The PDK used here is ASAP7 with modified .lib files: the timing, capacitance and power values were changed, while the .lef, .gds and wire RC files are unchanged. All results below are for the modified .lib, and differ from what the original PDK gives.

--- config.mk ---
export PLATFORM = asap7
export DESIGN_NAME = bus_resp_mux_dp_flat
export DESIGN_NICKNAME = d
export VERILOG_FILES = /design/src/rtl/bus_resp_mux_dp_pkg.sv /design/src/rtl/bus_resp_mux_dp_if.sv /design/src/rtl/bus_resp_mux_dp_timeout.sv /design/src/rtl/bus_resp_mux_dp.sv /design/src/flat_wrapper.sv
export SDC_FILE = /design/constraint.sdc
export NUM_CORES = 1
export LEC_CHECK = 0
export ABC_AREA = 1
export BUFFER_PORTS_ARGS = -buffer_cell BUFx2_ASAP7_75t_R
export CAP_MARGIN = 0
export CORE_ASPECT_RATIO = 0.6
export CORE_UTILIZATION = 35
export CORNER = WC
export CTS_BUF_LIST = BUFx16f_ASAP7_75t_R
export DETAILED_ROUTE_END_ITERATION = 7
export PLACE_DENSITY_LB_ADDON = 0.2
export SLEW_MARGIN = 10
export SYNTH_ARGS = -nofsm -noshare
export SYNTH_HDL_FRONTEND = slang
export SYNTH_SLANG_ARGS = --single-unit
export WC_NLDM_LIB_FILES = /design/modified/asap7sc7p5t_AO_RVT_SS_nldm_211120.lib /design/modified/asap7sc7p5t_INVBUF_RVT_SS_nldm_220122.lib /design/modified/asap7sc7p5t_OA_RVT_SS_nldm_211120.lib /design/modified/asap7sc7p5t_SIMPLE_RVT_SS_nldm_211120.lib /design/modified/asap7sc7p5t_SEQ_RVT_SS_nldm_220123.lib
--- constraint.sdc ---
# times in ps, capacitances in fF
create_clock -name clk_i -period 270 [get_ports clk_i]
set_input_delay 40.5 -clock clk_i [delete_from_list [all_inputs] [get_ports clk_i]]
set_output_delay 40.5 -clock clk_i [all_outputs]
set_load 2 [all_outputs]
--- src/rtl/bus_resp_mux_dp_pkg.sv ---
// Shared types and constants for the data-phase response multiplexer.
package bus_mux_pkg;

  // Data-phase state of the multiplexer.
  typedef enum logic [1:0] {
    IDLE,
    ACTIVE,
    ERR1,
    ERR2
  } mux_state_e;

  localparam logic RESP_OKAY  = 1'b0;
  localparam logic RESP_ERROR = 1'b1;

  // Slot 0 is the internal default slave that answers unmapped accesses.
  localparam int unsigned DEFAULT_SLAVE_IDX = 0;

  // True when a decoder index addresses one of the external slaves 1..num_slave.
  function automatic logic sel_is_mapped(input int unsigned sel, input int unsigned num_slave);
    return (sel != DEFAULT_SLAVE_IDX) && (sel <= num_slave);
  endfunction

endpackage

--- src/rtl/bus_resp_mux_dp_if.sv ---
// Bus-side signals of the response multiplexer. The slave modport is the
// multiplexer's view; the master modport is the view of whoever drives the
// decoder select and the slave responses (interconnect or testbench).
interface bus_resp_mux_dp_if #(
  parameter int DWidth     = 32,
  parameter int NumofSlave = 4
);
  localparam int MuxWidth = $clog2(NumofSlave + 1);

  logic [MuxWidth-1:0]               mux_sel_i;
  logic                              trans_i;
  logic [NumofSlave:0][DWidth-1:0]   rdata_i;
  logic [NumofSlave:0]               resp_i;
  logic [NumofSlave:0]               readyout_i;
  logic [MuxWidth-1:0]               dp_sel_o;
  logic [DWidth-1:0]                 rdata_o;
  logic                              resp_o;
  logic                              ready_o;

  modport slave (
    input  mux_sel_i, trans_i, rdata_i, resp_i, readyout_i,
    output dp_sel_o, rdata_o, resp_o, ready_o
  );

  modport master (
    output mux_sel_i, trans_i, rdata_i, resp_i, readyout_i,
    input  dp_sel_o, rdata_o, resp_o, ready_o
  );
endinterface

--- src/rtl/bus_resp_mux_dp_timeout.sv ---
// Wait-state counter for the response multiplexer: counts stalled cycles of
// the current transfer and flags the last allowed stall cycle.
module bus_mux_timeout #(
  parameter int TimeoutCycles = 16
) (
  input  logic clk_i,
  input  logic rst_i,
  input  logic clear_i,    // a new transfer enters its data phase
  input  logic stall_i,    // data phase active and the slave is not ready
  output logic expired_o   // this stall cycle is the last one tolerated
);
  localparam int                  CntWidth  = $clog2(TimeoutCycles + 1);
  localparam logic [CntWidth-1:0] LastCount = CntWidth'(TimeoutCycles - 1);

  logic [CntWidth-1:0] count;

  assign expired_o = stall_i && (count == LastCount);

  // Count stall cycles; hold once expired so the value never wraps.
  always_ff @(posedge clk_i) begin
    // NOTE: sequential state uses non-blocking assignments so every register
    // samples pre-edge values regardless of statement order.
    if (rst_i) begin
      count <= '0;
    end else if (clear_i) begin
      count <= '0;
    end else if (stall_i && !expired_o) begin
      count <= count + CntWidth'(1);
    end
  end
endmodule

--- src/rtl/bus_resp_mux_dp.sv ---
// Registered data-phase response multiplexer. Captures the decoder select on
// an accepted address phase and routes the addressed slave's rdata/resp/ready
// to the master during the data phase. Unmapped accesses receive a two-cycle
// ERROR from the internal default slave in slot 0.
// Optional feature macro: BUS_MUX_TIMEOUT_EN (wait-state limit forcing ERROR).
module bus_resp_mux_dp
  import bus_mux_pkg::*;
#(
  parameter int DWidth        = 32,
  parameter int NumofSlave    = 4,
  parameter int TimeoutCycles = 16
) (
  input  logic               clk_i,
  input  logic               rst_i,
  bus_resp_mux_dp_if.slave   bus
);
  localparam int MuxWidth = $clog2(NumofSlave + 1);

  if (TimeoutCycles < 1) begin : g_bad_timeout
    $error("TimeoutCycles must be at least 1");
  end

  mux_state_e          state;
  logic [MuxWidth-1:0] dp_sel;
  logic [DWidth-1:0]   slave_rdata;
  logic                slave_resp;
  logic                slave_ready;
  logic [DWidth-1:0]   rdata;
  logic                resp;
  logic                ready;
  logic                addr_mapped;
  logic                enter_active;
  logic                timeout_expired;

  // Slot 0 inputs exist only to keep the port arrays uniform; the default
  // slave is implemented internally.
  logic unused_slot0;
  assign unused_slot0 = ^{bus.rdata_i[0], bus.resp_i[0], bus.readyout_i[0]};

  assign addr_mapped  = sel_is_mapped(32'(bus.mux_sel_i), NumofSlave);
  assign enter_active = ready && bus.trans_i && addr_mapped;

`ifdef BUS_MUX_TIMEOUT_EN
  logic stall;
  assign stall = (state == ACTIVE) && !slave_ready;

  bus_mux_timeout #(
    .TimeoutCycles(TimeoutCycles)
  ) u_timeout (
    .clk_i     (clk_i),
    .rst_i     (rst_i),
    .clear_i   (enter_active),
    .stall_i   (stall),
    .expired_o (timeout_expired)
  );
`else
  assign timeout_expired = 1'b0;
`endif

  // Pick the response of the slave selected for the current data phase.
  always_comb begin
    // NOTE: every output of a combinational block gets a default first so no
    // path leaves it unassigned and no latch is inferred.
    slave_rdata = '0;
    slave_resp  = RESP_OKAY;
    slave_ready = 1'b0;
    for (int i = 1; i <= NumofSlave; i++) begin
      if (dp_sel == MuxWidth'(i)) begin
        slave_rdata = bus.rdata_i[i];
        slave_resp  = bus.resp_i[i];
        slave_ready = bus.readyout_i[i];
      end
    end
  end

  // Master-facing response per data-phase state; ACTIVE passes the slave through.
  always_comb begin
    ready = 1'b1;
    resp  = RESP_OKAY;
    rdata = '0;
    unique case (state)
      IDLE: ;
      ACTIVE: begin
        ready = slave_ready;
        resp  = slave_resp;
        rdata = slave_rdata;
      end
      ERR1: begin
        ready = 1'b0;
        resp  = RESP_ERROR;
      end
      ERR2: resp = RESP_ERROR;
      default: ;
    endcase
  end

  // Data-phase FSM: accept an address phase whenever ready is high.
  always_ff @(posedge clk_i) begin
    if (rst_i) begin
      state  <= IDLE;
      dp_sel <= MuxWidth'(DEFAULT_SLAVE_IDX);
    end else if (state == ERR1) begin
      state <= ERR2;
    end else if (timeout_expired) begin
      state  <= ERR1;
      dp_sel <= MuxWidth'(DEFAULT_SLAVE_IDX);
    end else if (ready) begin
      if (!bus.trans_i) begin
        state  <= IDLE;
        dp_sel <= MuxWidth'(DEFAULT_SLAVE_IDX);
      end else if (addr_mapped) begin
        state  <= ACTIVE;
        dp_sel <= bus.mux_sel_i;
      end else begin
        state  <= ERR1;
        dp_sel <= MuxWidth'(DEFAULT_SLAVE_IDX);
      end
    end
  end

  assign bus.dp_sel_o = dp_sel;
  assign bus.rdata_o  = rdata;
  assign bus.resp_o   = resp;
  assign bus.ready_o  = ready;
endmodule

--- src/flat_wrapper.sv ---
// flat-port wrapper written by rule: the top's interface ports become plain ports
module bus_resp_mux_dp_flat import bus_mux_pkg::*;
#(
  parameter int DWidth        = 32,
  parameter int NumofSlave    = 4,
  parameter int TimeoutCycles = 16
)
  (clk_i, rst_i, bus_mux_sel_i, bus_trans_i, bus_rdata_i, bus_resp_i, bus_readyout_i, bus_dp_sel_o, bus_rdata_o, bus_resp_o, bus_ready_o);
  bus_resp_mux_dp_if #(.DWidth(DWidth), .NumofSlave(NumofSlave)) bus_i ();
  input  logic clk_i;
  input  logic rst_i;
  input wire logic [$bits(bus_i.mux_sel_i)-1:0] bus_mux_sel_i;
  input wire logic [$bits(bus_i.trans_i)-1:0] bus_trans_i;
  input wire logic [$bits(bus_i.rdata_i)-1:0] bus_rdata_i;
  input wire logic [$bits(bus_i.resp_i)-1:0] bus_resp_i;
  input wire logic [$bits(bus_i.readyout_i)-1:0] bus_readyout_i;
  output wire logic [$bits(bus_i.dp_sel_o)-1:0] bus_dp_sel_o;
  output wire logic [$bits(bus_i.rdata_o)-1:0] bus_rdata_o;
  output wire logic [$bits(bus_i.resp_o)-1:0] bus_resp_o;
  output wire logic [$bits(bus_i.ready_o)-1:0] bus_ready_o;
  assign bus_i.mux_sel_i = bus_mux_sel_i;
  assign bus_i.trans_i = bus_trans_i;
  assign bus_i.rdata_i = bus_rdata_i;
  assign bus_i.resp_i = bus_resp_i;
  assign bus_i.readyout_i = bus_readyout_i;
  assign bus_dp_sel_o = bus_i.dp_sel_o;
  assign bus_rdata_o = bus_i.rdata_o;
  assign bus_resp_o = bus_i.resp_o;
  assign bus_ready_o = bus_i.ready_o;
  bus_resp_mux_dp #(.DWidth(DWidth), .NumofSlave(NumofSlave), .TimeoutCycles(TimeoutCycles)) u_core (.clk_i(clk_i), .rst_i(rst_i), .bus(bus_i));
endmodule
--- asap7_excerpts/config.mk ---
# From asap7/config.mk (excerpt)
# The design's config.mk overrides what is set with ?=.
export DONT_USE_CELLS          = *x1p*_ASAP7* *xp*_ASAP7*
export DONT_USE_CELLS          += SDF* ICG*
export MIN_ROUTING_LAYER       ?= M2
export MIN_CLK_ROUTING_LAYER   ?= M4
export MAX_ROUTING_LAYER       ?= M7
--- asap7_excerpts/tech.lef ---
# From asap7/lef/asap7_tech_1x_201209.lef (excerpt)
LAYER M2
  TYPE ROUTING ;
  DIRECTION HORIZONTAL ;
  WIDTH 0.018 ;
  PITCH 0.045 0.036 ;
END M2
LAYER M3
  TYPE ROUTING ;
  DIRECTION VERTICAL ;
  PITCH 0.036 ;
  WIDTH 0.018 ;
END M3
LAYER M4
  TYPE ROUTING ;
  DIRECTION HORIZONTAL ;
  PITCH 0.048 ;
  WIDTH 0.024 ;
END M4
LAYER M5
  TYPE ROUTING ;
  DIRECTION VERTICAL ;
  PITCH 0.048 ;
  WIDTH 0.024 ;
END M5
LAYER M6
  TYPE ROUTING ;
  DIRECTION HORIZONTAL ;
  PITCH 0.064 ;
  WIDTH 0.032 ;
END M6
LAYER M7
  TYPE ROUTING ;
  DIRECTION VERTICAL ;
  PITCH 0.064 ;
  WIDTH 0.032 ;
  TYPE ROUTING ;
  DIRECTION VERTICAL ;
END M7
# From asap7/lef/asap7sc7p5t_28_R_1x_220121a.lef (excerpt)
SITE asap7sc7p5t
  CLASS CORE ;
  SIZE 0.054 BY 0.270 ;
END asap7sc7p5t
--- asap7_excerpts/setRC.tcl ---
# From asap7/setRC.tcl (excerpt)
# Resistance in kohm and capacitance in fF, per um of wire. Final timing uses extracted values instead.
set_layer_rc -layer M2 -resistance 4.62311E-02 -capacitance 1.84542E-01
set_layer_rc -layer M3 -resistance 3.63251E-02 -capacitance 1.53955E-01
set_layer_rc -layer M4 -resistance 2.03083E-02 -capacitance 1.89434E-01
set_layer_rc -layer M5 -resistance 1.93005E-02 -capacitance 1.71593E-01
set_layer_rc -layer M6 -resistance 1.18619E-02 -capacitance 1.76146E-01
set_layer_rc -layer M7 -resistance 1.25311E-02 -capacitance 1.47030E-01
set_wire_rc -signal -resistance 3.23151E-02 -capacitance 1.73323E-01
set_wire_rc -clock -resistance 5.13971E-02 -capacitance 1.44549E-01
--- asap7_excerpts/modified/cells.lib ---
/* Modified .lib (not the original ASAP7 values) */
/* An excerpt, not the whole library; the values are the modified ones that the flow read. It holds,
   for a selection of cell families, the type with the most instances after synthesis of run 1. It
   also covers part of the worst setup path after synthesis of run 1. Delay tables are given for
   some arcs of that path, cut to the rows and columns near its slews and loads. The other tables
   are samples, cut to their first index points. Units and nominal conditions, the same in each
   file, are given once. Other cells, attributes and tables are omitted. */
/* /design/modified/asap7sc7p5t_AO_RVT_SS_nldm_211120.lib (modified) */
library (asap7sc7p5t_AO_RVT_SS_nldm_211120) {
  delay_model : table_lookup;
  capacitive_load_unit (1,ff);
  leakage_power_unit : "1pW";
  time_unit : "1ps";
  voltage_unit : "1V";
  input_threshold_pct_fall : 50;
  input_threshold_pct_rise : 50;
  nom_voltage : 0.63;
  output_threshold_pct_fall : 50;
  output_threshold_pct_rise : 50;
  slew_lower_threshold_pct_fall : 10;
  slew_lower_threshold_pct_rise : 10;
  slew_upper_threshold_pct_fall : 90;
  slew_upper_threshold_pct_rise : 90;
  lu_table_template (delay_template_7x7_x1) {
    variable_1 : input_net_transition;
    variable_2 : total_output_net_capacitance;
  }
  power_lut_template (power_template_7x7_x1) {
    variable_1 : input_transition_time;
    variable_2 : total_output_net_capacitance;
  }
  cell (AOI21x1_ASAP7_75t_R) {
    area : 0.11664;
    pin (Y) {
      direction : output;
      function : "(!A1 * !B) + (!A2 * !B)";
      timing () {
        related_pin : "A2";
        timing_sense : negative_unate;
        timing_type : combinational;
        cell_rise (delay_template_7x7_x1) {
          index_1 ("5, 10, 20");
          index_2 ("1.44, 2.88");
          values ( \
            "13.2229, 19.4458", \
            "14.1966, 20.4407", \
            "15.9419, 22.2232" \
          );
        }
      }
    }
    pin (A1) {
      direction : input;
      capacitance : 1.20446;
    }
    pin (A2) {
      direction : input;
      capacitance : 1.03586;
    }
    pin (B) {
      direction : input;
      capacitance : 1.24763;
    }
  }
  cell (AOI22x1_ASAP7_75t_R) {
    area : 0.1458;
    leakage_power () {
      value : 2891.22;
    }
    pin (Y) {
      direction : output;
      function : "(!A1 * !B1) + (!A1 * !B2) + (!A2 * !B1) + (!A2 * !B2)";
      internal_power () {
        related_pin : "B2";
        when : "(!A1 * !A2 * B1)";
        rise_power (power_template_7x7_x1) {
          index_1 ("5, 10");
          index_2 ("0.72, 1.44");
          values ( \
            "0.260857, 0.262565", \
            "0.257245, 0.259516" \
          );
        }
      }
    }
    pin (A1) {
      direction : input;
      capacitance : 1.15556;
    }
    pin (A2) {
      direction : input;
      capacitance : 1.31285;
    }
    pin (B1) {
      direction : input;
      capacitance : 1.05432;
    }
    pin (B2) {
      direction : input;
      capacitance : 1.21487;
    }
  }
}
/* /design/modified/asap7sc7p5t_INVBUF_RVT_SS_nldm_220122.lib (modified) */
library (asap7sc7p5t_INVBUF_RVT_SS_nldm_211120) {
  lu_table_template (delay_template_7x7_x1) {
    variable_1 : input_net_transition;
    variable_2 : total_output_net_capacitance;
  }
  power_lut_template (power_template_7x7_x1) {
    variable_1 : input_transition_time;
    variable_2 : total_output_net_capacitance;
  }
  cell (BUFx2_ASAP7_75t_R) {
    area : 0.0729;
    leakage_power () {
      value : 2338.52;
    }
    pin (Y) {
      direction : output;
      function : "A";
      timing () {
        related_pin : "A";
        timing_sense : positive_unate;
        timing_type : combinational;
        cell_rise (delay_template_7x7_x1) {
          index_1 ("5, 10, 20, 40");
          index_2 ("1.44, 2.88, 5.76, 11.52, 23.04, 46.08");
          values ( \
            "16.3528, 19.9022, 26.3748, 38.8918, 63.6609, 113.109", \
            "17.6238, 21.1892, 27.5952, 40.1668, 64.8821, 114.349", \
            "20.031, 23.5642, 30.0427, 42.5651, 67.3558, 116.806", \
            "24.5903, 28.1373, 34.6218, 47.088, 71.885, 121.345" \
          );
        }
      }
      internal_power () {
        related_pin : "A";
        rise_power (power_template_7x7_x1) {
          index_1 ("5, 10");
          index_2 ("1.44, 2.88");
          values ( \
            "0.131457, 0.137444", \
            "0.129639, 0.135426" \
          );
        }
      }
    }
    pin (A) {
      direction : input;
      capacitance : 0.52676;
    }
  }
  cell (INVx1_ASAP7_75t_R) {
    area : 0.04374;
    leakage_power () {
      value : 820.303;
    }
    pin (Y) {
      direction : output;
      function : "!A";
    }
    pin (A) {
      direction : input;
      capacitance : 0.578766;
    }
  }
  cell (INVx4_ASAP7_75t_R) {
    area : 0.08748;
    pin (Y) {
      direction : output;
      function : "!A";
      timing () {
        related_pin : "A";
        timing_sense : negative_unate;
        timing_type : combinational;
        cell_rise (delay_template_7x7_x1) {
          index_1 ("20, 40");
          index_2 ("2.88, 5.76");
          values ( \
            "9.43378, 12.6638", \
            "12.4894, 16.938" \
          );
        }
      }
    }
    pin (A) {
      direction : input;
      capacitance : 2.17094;
    }
  }
}
/* /design/modified/asap7sc7p5t_OA_RVT_SS_nldm_211120.lib (modified) */
library (asap7sc7p5t_OA_RVT_SS_nldm_211120) {
  lu_table_template (delay_template_7x7_x1) {
    variable_1 : input_net_transition;
    variable_2 : total_output_net_capacitance;
  }
  cell (OA21x2_ASAP7_75t_R) {
    area : 0.10206;
    leakage_power () {
      value : 3219.43;
    }
    pin (Y) {
      direction : output;
      function : "(A1 * B) + (A2 * B)";
      timing () {
        related_pin : "A1";
        timing_sense : positive_unate;
        timing_type : combinational;
        cell_rise (delay_template_7x7_x1) {
          index_1 ("5, 10");
          index_2 ("1.44, 2.88, 5.76");
          values ( \
            "25.6677, 30.5996, 39.2076", \
            "26.9691, 31.9078, 40.5186" \
          );
        }
      }
    }
    pin (A1) {
      direction : input;
      capacitance : 0.713077;
    }
    pin (A2) {
      direction : input;
      capacitance : 0.754664;
    }
    pin (B) {
      direction : input;
      capacitance : 0.738935;
    }
  }
}
/* /design/modified/asap7sc7p5t_SIMPLE_RVT_SS_nldm_211120.lib (modified) */
library (asap7sc7p5t_SIMPLE_RVT_SS_nldm_211120) {
  lu_table_template (delay_template_7x7_x1) {
    variable_1 : input_net_transition;
    variable_2 : total_output_net_capacitance;
  }
  cell (AND2x2_ASAP7_75t_R) {
    area : 0.08748;
    leakage_power () {
      value : 3026.34;
    }
    pin (Y) {
      direction : output;
      function : "(A * B)";
    }
    pin (A) {
      direction : input;
      capacitance : 0.630969;
    }
    pin (B) {
      direction : input;
      capacitance : 0.691447;
    }
  }
  cell (AND3x1_ASAP7_75t_R) {
    area : 0.08748;
    pin (Y) {
      direction : output;
      function : "(A * B * C)";
      timing () {
        related_pin : "A";
        timing_sense : positive_unate;
        timing_type : combinational;
        cell_rise (delay_template_7x7_x1) {
          index_1 ("10, 20");
          index_2 ("0.72, 1.44");
          values ( \
            "19.4791, 22.8736", \
            "21.1032, 24.5077" \
          );
        }
      }
    }
    pin (A) {
      direction : input;
      capacitance : 0.773622;
    }
    pin (B) {
      direction : input;
      capacitance : 0.720698;
    }
    pin (C) {
      direction : input;
      capacitance : 0.719584;
    }
  }
  cell (NAND2x1_ASAP7_75t_R) {
    area : 0.08748;
    leakage_power () {
      value : 1611.44;
    }
    pin (Y) {
      direction : output;
      function : "(!A) + (!B)";
      timing () {
        related_pin : "A";
        timing_sense : negative_unate;
        timing_type : combinational;
        cell_rise (delay_template_7x7_x1) {
          index_1 ("5, 10");
          index_2 ("0.72, 1.44, 2.88");
          values ( \
            "9.81253, 12.9239, 19.0157", \
            "10.8904, 14.0285, 20.1455" \
          );
        }
      }
    }
    pin (A) {
      direction : input;
      capacitance : 0.906401;
    }
    pin (B) {
      direction : input;
      capacitance : 0.905955;
    }
  }
  cell (NOR2x1_ASAP7_75t_R) {
    area : 0.08748;
    leakage_power () {
      value : 1271.38;
    }
    pin (Y) {
      direction : output;
      function : "(!A * !B)";
      timing () {
        related_pin : "A";
        timing_sense : negative_unate;
        timing_type : combinational;
        cell_rise (delay_template_7x7_x1) {
          index_1 ("5, 10, 20");
          index_2 ("0.72, 1.44, 2.88");
          values ( \
            "12.8291, 17.1072, 25.57", \
            "14.3307, 18.6405, 27.1381", \
            "16.93, 21.2721, 29.8213" \
          );
        }
      }
    }
    pin (A) {
      direction : input;
      capacitance : 1.03423;
    }
    pin (B) {
      direction : input;
      capacitance : 1.05122;
    }
  }
}
/* /design/modified/asap7sc7p5t_SEQ_RVT_SS_nldm_220123.lib (modified) */
library (asap7sc7p5t_SEQ_RVT_SS_nldm_220123) {
  lu_table_template (delay_template_7x7) {
    variable_1 : input_net_transition;
    variable_2 : total_output_net_capacitance;
  }
  power_lut_template (passive_power_template_7x1) {
    variable_1 : input_transition_time;
  }
  cell (DFFHQNx1_ASAP7_75t_R) {
    area : 0.2916;
    leakage_power () {
      value : 4879.77;
    }
    pin (QN) {
      direction : output;
      function : "IQN";
      timing () {
        related_pin : "CLK";
        timing_sense : non_unate;
        timing_type : rising_edge;
        cell_fall (delay_template_7x7) {
          index_1 ("5, 10");
          index_2 ("1.44, 2.88, 5.76");
          values ( \
            "40.9433, 47.8746, 57.9656", \
            "41.9019, 48.8401, 58.9339" \
          );
        }
      }
    }
    pin (CLK) {
      direction : input;
      capacitance : 0.656558;
      internal_power () {
        when : "(!D * !QN)";
        fall_power (passive_power_template_7x1) {
          index_1 ("5, 10, 20");
          values ( \
            "0.397146, 0.395295, 0.39169" \
          );
        }
      }
    }
    pin (D) {
      direction : input;
      capacitance : 0.771347;
    }
    ff (IQN,IQNN) {
      clocked_on : "CLK";
      next_state : "!D";
    }
  }
}
# results with the modified .lib
# After elaboration in Yosys (flattened, before gate mapping)
# Index checks and enable logic that the tools add are counted.
# totals
elab_cells	37
output_inout_bits	37
reg_bits	5
# classes
eq_ne	7
n_reduce_logical	5
bitwise_logic	1
mux	21
n_lt_le_gt_ge	1
# op_table
operator	n
$mux 32	5
$mux 1	8
$mux 2	4
$eq 3x2->1 const B	2
$mux 3	2
$eq 2x2->1 const B	2
$pmux 1 s2	2
$eq 3x1->1 const B	1
$eq 3x3->1 const B	1
$le 3x3->1 const B	1
$reduce_bool 3->1	1
$eq 2x1->1 const B	1
$reduce_and 2->1	1
$reduce_bool 2->1	1
$reduce_or 2->1	1
$logic_and 1x1->1	1
$not 1->1	1

# Longest topological paths before layout
# Gate-level depths: netlist of run 1.
# logic_depth
word_depth	8
depth_mapped	8
depth_no_buf	7

# Least setup slack after synthesis of run 1
# No wires, ideal clock.
# synth_timing
kind	reg-to-output
start	register u_core.dp_sel[1] (netlist: u_core.bus.dp_sel_o[1])
end	output bus_rdata_o[10]
required_ps	229.5
arrival_ps	192.1
path_buffers	2
stages_incl_launch_ff	7
path_slack_ps	37.4
cell_sequence	DFFHQNx1 > INVx4 > AND3x1 > BUFx2 > BUFx2 > AOI22x1 > AOI21x1
# synth_between
elab_chain_cells	6
elab_cells_between_ends	9
classes_between	eq/ne (4); mux (5)
# synth_lines
element	line_no	text
start: declaration	bus_resp_mux_dp.sv:24	logic [MuxWidth-1:0] dp_sel;
start signal: assignment	bus_resp_mux_dp.sv:101	dp_sel <= MuxWidth'(DEFAULT_SLAVE_IDX);
start signal: assignment	bus_resp_mux_dp.sv:106	dp_sel <= MuxWidth'(DEFAULT_SLAVE_IDX);
start signal: assignment	bus_resp_mux_dp.sv:110	dp_sel <= MuxWidth'(DEFAULT_SLAVE_IDX);
$eq 3x1->1	bus_resp_mux_dp.sv:68	if (dp_sel == MuxWidth'(i)) begin
$mux 32 (3 in series)	bus_resp_mux_dp.sv:68	
$mux 32 *	bus_resp_mux_dp.sv:68	
$mux 32 *	bus_resp_mux_dp.sv:81	unique case (state)
end: declaration	flat_wrapper.sv:18	output wire logic [$bits(bus_i.rdata_o)-1:0] bus_rdata_o;
# Every way passes the cells marked *; elsewhere a longest branch is shown, timed or not.

# Final worst setup path of run 1
# layout_timing
start	register u_core.dp_sel[1] (netlist: u_core.bus.dp_sel_o[1])
end	output bus_rdata_o[2]
# The elaborated chain is that of the path after synthesis.

# Use of the excerpt's cells after synthesis of run 1
# synth_cells_by_type
cell	n	total_area_um2
AOI22x1	65	9.477
AOI21x1	39	4.549
BUFx2	14	1.021
INVx1	8	0.350
NAND2x1	7	0.612
DFFHQNx1	5	1.458
AND2x2	5	0.437
AND3x1	5	0.437
INVx4	2	0.175
OA21x2	1	0.102
NOR2x1	1	0.087
types not in the excerpt (8)	19	2.347
total	171	21.054

# Worst setup path after synthesis of run 1, arc by arc
# No wires, ideal clock.
# synth_launch
kind	reg-to-output
launch_clock_arrival_ps	0.0
# synth_path_arcs
cell	arc	edges	input_slew_ps	load_fF	cell_delay_ps
DFFHQNx1	CLK to QN	rise to fall	0.0	4.27	51.8
INVx4	A to Y	fall to rise	36.0	5.55	15.8
AND3x1	A to Y	rise to rise	18.7	0.53	20.0
BUFx2	A to Y	rise to rise	10.5	5.05	26.1
BUFx2	A to Y	rise to rise	27.7	11.56	44.4
AOI22x1	A1 to Y	rise to fall	58.2	1.03	15.8
AOI21x1	A2 to Y	fall to rise	19.7	2.00	18.3
# synth_path_end
arrival_ps	192.1
required_ps	229.5
path_slack_ps	37.4

# results with the modified .lib
==> run summary, run 1 <==
die area - 96.18 µm²
CTS root buf - BUFx16f
# IOs - 213
internal power - 0.0001110 W
Area after DPL - 34.89 µm²
Reg power frac - 10.6%
Warnings, synthesis - 1
Final HPWL DP - 719.3 µm
clock latency on the worst-skew pair - 31 ps
final hold vios - 0
fmax - 3.760 GHz
status - finished clean
fraction of layout cells with a size suffix above 1 - 62.47%
Worst Tran Pin Value - 83.27 ps
global placement routability congestion - 0.5592
Yosys top cell area share - 45.01%
DR vias/cell - 6.998
# DRC - 0
vias in the first global route - 2640
Pleak - 717.3 nW
Max FO, Critical Path - 11
critical path's largest stage delay - 50 ps
M2 Resource Use GR - 22.90%
syn nets - 347
Post-CTS Hold Buffers - 0
largest cells by area after synthesis - AOI22x1 45%, AOI21x1 22%, DFFHQNx1 6.9%
port bufs - 178
fin cells - 407
Overall Power - 0.0001713 W
final setup violation count - 0
CTS tree - built
most used cell, CP - BUFx3
first-pass GRT wire length - 1306 µm
total CTS buffers - 3
crit path capture type - output pin
critical path's slowest cell - DFFHQNx1
Final ANT Viol Nets - 0
Nets - 542
total global-route track usage - 10.23%
Largest delay share family, worst path - buffers and inverters
Net Switching - 0.00005961 W
Hold/Removal Path Class - input port to flip-flop
Placed Cells - 382
H-tree levels - 1
combinational fraction of design power - 47.4%
Max Slew Vio Count - 0
WP data arrival - 225 ps
r2r worst-path depth - 7
Slew headroom - 73.98%
CTS sink cnt - 5
Die Ht - 8.007 µm
min Tclk post-route - 266.0 ps
WHS Path Cells - 2
Mapped Area - 21.05 µm²
Peak VDD IR - 0.003013 V
Avg Inst Size Synth - 0.1231 µm²
M4 usage - 3.528%
Yosys top cell by area - AOI22x1
#FFs+latches synth - 5
Finished Cell Area - 38.29 µm²
wire length per cell - 2.152 µm
Seq/Total Area, Yosys - 6.925%
max cap viols - 0
fin crit share - 98.51%
sw frac - 34.79%
final wirelength - 876 µm
count of different cell masters after synthesis - 19
Buf+Inv Stages, Crit Path - 4
Ant. Diodes - 0
critical path data required time - 230 ps
Worst R2R End - u_core.bus.dp_sel_o[0]
Core Region - 56.34 µm²
largest net degree at the start of global routing - 21
Clk pwr share - 42.0%
clk buf depth - 2
Initial DRC Count - 77
critical path class - flip-flop to output pin
hold path startpoint - rst_i
Pwr Density - 4475 mW/mm²
area grow syn2layout - 81.85%
CP Launch Type - flip-flop
M3 usage - 17.25%
row cnt - 21
global routing's busiest layer - M2
gr ovfl total - 0
Syn Inst Count - 171
crit path cell chain - BUFx3, AND3x2, BUFx6f, BUFx3, AOI22x1, AOI21x1, BUFx2
Layout fillers - 313
worst hold endpoint - u_core.bus.dp_sel_o[2]
Crit. Startpoint - u_core.bus.dp_sel_o[1]
initial core utilization - 37.37%
Die X - 12.01 µm
clock-pin slew on the worst setup and hold paths - 7 ps
DRT Pass-1 Iters - 2
clk_skew - 0.7249 ps
reg2reg setup slack - 65 ps
final setup TNS - 0 ps
vias - 2848
worst reg2reg path startpoint - u_core.bus.dp_sel_o[0]
-- per-layer routing --
| layer | wire, µm | up-vias |
|---|---|---|
| M1 | - | 1054 |
| M2 | 295 | 1382 |
| M4 | 110 | 129 |
| M5 | 108 | 0 |
| M3 | 362 | 283 |
| M6 | 0 | 0 |
| M7 | 0 | - |
-- cell type report --
type	count	area, µm²	area share (%)
Timing Repair Buffer	210	16.50	43.11
Clock buffer	3	0.9623	2.513
Sequential cell	5	1.458	3.808
Tap cell	42	1.225	3.199
Inverter	12	0.6561	1.714
Clock inverter	1	0.04374	0.1142
Multi-Input combinational cell	134	17.44	45.54
-- synth_stat cells (all sizes together) --
cell / number
AND2: 5
AND3: 5
AO21: 2
AO32: 1
AOI21: 39
AOI22: 65
BUF: 20
DFFHQN: 5
INV: 12
NAND2: 8
NAND3: 7
NOR2: 1
OA21: 1
-- registers in the layout (all words and copies together), names as in the netlist --
register and count:
u_core.bus.dp_sel_o 3, u_core.state 2
-- how the worst max path moves through the flow --
stage / end / slack [ps] / cells past startpoint
after global routing: bus_rdata_o[2] / -4 / 7
after detailed placement: bus_resp_o / 18 / 7
final: bus_rdata_o[2] / 4 / 7
after global placement: bus_resp_o / 20 / 7
after CTS: bus_resp_o / -3 / 7
after floorplan: bus_rdata_o[10] / 37 / 6
-- timing repair --
action | CTS | global route
setup buffers | 0 | 21
setup endpoints to repair | 33 | 33
gates resized for setup | 9 | 6
pin swaps | 0 | 1
endpoints found under the hold margin | 0 | 0
-- per-stage QoR --
stage / util [%] / worst slack [ps] / hold WS (ps)
floorplan: - / 37.36 / 62.04
global placement: 61.93 / 19.76 / 64.14
detailed placement: 61.93 / 17.94 / 63.84
CTS: 64.05 / -3.013 / 31.48
global route: 67.96 / -3.580 / 32.68
finish: 67.96 / 4.028 / 31.75
-- placed cells by master (no fill, tap or decap) --
cell      count
AND3x1        2
AND3x2        3
BUFx3        17
DFFHQNx1      5
NAND2x2       1
INVx3         1
AND2x2        5
INVx1         9
NAND2x1       7
AO21x1        2
AOI21x1      39
BUFx6f        7
BUFx16f       3
OA21x2        1
NAND3x1       6
AO32x1        1
NAND3x2       1
AOI22x1      65
BUFx2       182
BUFx10        3
BUFx4f        1
INVx4         2
NOR2x1        1
INVx2         1
-- power by group through the flow --
stage | clock network (W) | logic [W] | registers [W]
finish | 0.0000720 | 0.0000812 | 0.0000181
detailed placement | 0 | 0.0000766 | 0.0000183
global placement | 0 | 0.0000760 | 0.0000183
global route | 0.0000736 | 0.0000847 | 0.0000182
CTS | 0.0000726 | 0.0000771 | 0.0000182
floorplan | 0 | 0.0000358 | 0.0000182
-- logic make-up after synthesis --
| group | after synthesis | synth area share, % |
|---|---|---|
| compound gates | 108 | 68.49 |
| buf+inv | 32 | 10.46 |
| simple gates | 26 | 14.13 |
| flops | 5 | 6.925 |
(Power assumes the default switching activity.)
==> run 2: changes to the inputs <==
--- a/config.mk
+++ b/config.mk
@@ -8,8 +8,10 @@
 export ABC_AREA = 1
 export BUFFER_PORTS_ARGS = -buffer_cell BUFx2_ASAP7_75t_R
 export CAP_MARGIN = 0
+export CELL_PAD_IN_SITES_DETAIL_PLACEMENT = 1
+export CELL_PAD_IN_SITES_GLOBAL_PLACEMENT = 2
 export CORE_ASPECT_RATIO = 0.6
-export CORE_UTILIZATION = 35
+export CORE_UTILIZATION = 16
 export CORNER = WC
 export CTS_BUF_LIST = BUFx16f_ASAP7_75t_R
 export DETAILED_ROUTE_END_ITERATION = 7
# results with the modified .lib
==> run 2 against run 1 <==
Against the previous run:
- worst setup slack got worse by 2.3 ps
- die area is 90% higher
- largest cell class unchanged
- design area shrank 0.80%
- sequential power is essentially flat
- clock-buffer cell count unchanged
- first-iteration DRC count shrank 36%
==> run summary, run 2 (synthesis gave the netlist of run 1 again) <==
Final ANT Viol Nets - 0 (unchanged)
CTS root buf - BUFx16f
clock-pin slew on the worst setup and hold paths - 7 ps (about the same)
max reg flops - 3 (unchanged)
most frequent cells in the layout - 181 x BUFx2, 65 x AOI22x1, 39 x AOI21x1
status - finished clean
hold path startpoint - rst_i
RSZ-0062 raised after global routing - true
fin crit share - 99.35% (+0.84 points)
DR vias/cell - 6.487 (-7.3%)
Worst R2R End - u_core.bus.dp_sel_o[2]
worst reg2reg path startpoint - u_core.bus.dp_sel_o[0]
Die Ht - 10.89 µm (+36%)
CTS sink cnt - 5 (unchanged)
clk buf depth - 2 (unchanged)
Final HPWL DP - 816.2 µm (+13%)
fin cells - 415 (+2.0%)
Core Region - 127.4 µm² (+130%)
Core Util, Final - 29.82% (-38 points)
Slew headroom - 74.23% (+0.26 points)
final wirelength - 999 µm (+14%)
Initial DRC Count - 49 (-36%)
Max Slew Vio Count - 0 (unchanged)
r2r worst-path depth - 8 (+1)
total global-route track usage - 6.318% (-3.9 points)
wire length per cell - 2.407 µm (+12%)
Ant. Diodes - 0 (unchanged)
Area after DPL - 35.74 µm² (+2.4%)
final hold vios - 0 (unchanged)
largest net degree at the start of global routing - 20 (-4.8%)
area grow syn2layout - 80.40%
critical path data required time - 230 ps (about the same)
reg2reg setup slack - 58 ps (-7 ps)
CTS tree - built
WP data arrival - 228 ps (+2 ps)
Max FO, Critical Path - 8 (-3)
min Tclk post-route - 268.2 ps (+2.271 ps)
Pleak - 675.5 nW (-5.8%)
Placed Cells - 405 (+6.0%)
vias - 2692 (-5.5%)
WHS Path Cells - 2 (unchanged)
Die X - 16.81 µm (+40%)
H-tree levels - 1 (unchanged)
fmax - 3.728 GHz (-0.85%)
commonest non-fill, non-tap cell in the layout - BUFx2
final worst slack - 1.756 ps (-2.271 ps)
total CTS buffers - 3 (unchanged)
clock latency on the worst-skew pair - 31 ps (about the same)
worst hold endpoint - u_core.bus.dp_sel_o[0]
initial core utilization - 16.53% (-21 points)
WL M2 - 476 µm (+61%)
first-pass GRT wire length - 1481 µm (+13%)
port bufs - 178 (unchanged)
global placement routability congestion - 0.5334 (-4.6%)
critical path class - flip-flop to output pin
routed wl M3 - 330 µm (-8.8%)
DRT Pass-1 Iters - 2 (unchanged)
Finished Cell Area - 37.98 µm² (-0.80%)
# IOs - 213 (unchanged)
Nets - 528 (-2.6%)
Pwr Density - 4484 mW/mm² (+0.20%)
final setup violation count - 0 (unchanged)
gr ovfl total - 0 (unchanged)
DP Worst Slack - 19.32 ps (+1.385 ps)
fraction of layout cells with a size suffix above 1 - 60.97% (-1.5 points)
Peak VDD IR - 0.002771 V (-8.0%)
Post-CTS Hold Buffers - 0 (unchanged)
CP Launch Type - flip-flop
clk_skew - 0.7945 ps (+0.06956 ps)
row cnt - 32 (+52%)
# DRC - 0 (unchanged)
Hold/Removal Path Class - input port to flip-flop
vias in the first global route - 2749 (+4.1%)
Overall Power - 0.0001703 W (-0.60%)
WL M4 - 121 µm (+10%)
max cap viols - 0 (unchanged)
crit path capture type - output pin
Worst Tran Pin Value - 82.45 ps (-0.8186 ps)
die area - 183.0 µm² (+90%)
[run 2: per-stage QoR]
stage	TNS, ps	hold WS, ps
3_3_place_gp	0	64.82
4_1_cts	0	33.64
5_1_grt	-10.23	35.55
3_5_place_dp	0	65.23
6_report	0	33.65
2_1_floorplan	0	62.04
[run 2: final cells by class]
class | count | area (µm²)
clock buffers | 3 | 0.9623
clock inverters | 1 | 0.04374
fillers | 757 | 89.39
inverters | 12 | 0.6561
multi-input cells | 134 | 17.54
flip-flops and latches | 5 | 1.458
well taps | 64 | 1.866
repair buffers | 196 | 15.45
[run 2: worst max-delay path, stage by stage (launching register included)]
cell and delay, ps:
DFFHQNx1 57, INVx4 14, AND3x2 35, BUFx6f 26, AOI21x1 11, NAND2x1 12
AO21x1 18, BUFx2 20
[run 2: worst max-delay path by stage]
stage | start | endpoint | slack, ps | cells after the start
floorplan | u_core.bus.dp_sel_o[1] | bus_rdata_o[10] | 37 | 6
global placement | u_core.bus.dp_sel_o[2] | bus_rdata_o[11] | 21 | 6
detailed placement | u_core.bus.dp_sel_o[2] | bus_rdata_o[11] | 19 | 6
CTS | u_core.bus.dp_sel_o[1] | bus_resp_o | 1 | 7
global route | u_core.bus.dp_sel_o[1] | bus_resp_o | -5 | 7
finish | u_core.bus.dp_sel_o[0] | bus_resp_o | 2 | 7
[run 2: timing repair]
action                                  CTS  global route
pin swaps                                 1             1
endpoints found under the hold margin     0             0
cloned                                    1             0
resized for setup                         9             9
setup buffers                             1             4
endpoints found under the setup margin   34            33
[run 2: per-layer routing]
metal | share of wire (%) | global-route usage, %
M2 | 48 | 16.71
M3 | 33 | 9.002
M4 | 12 | 3.196
M5 | 7.0 | 2.482
M6 | 0 | 0
M7 | 0 | 0
[run 2: where the power goes]
group	leakage (nW)	switching (W)	internal, W	total (W)
clock network	26.7	0.0000140	0.0000581	0.0000722
logic	628	0.0000450	0.0000344	0.0000800
registers	20.6	0.00000122	0.0000169	0.0000182
total	675	0.0000602	0.000109	0.000170
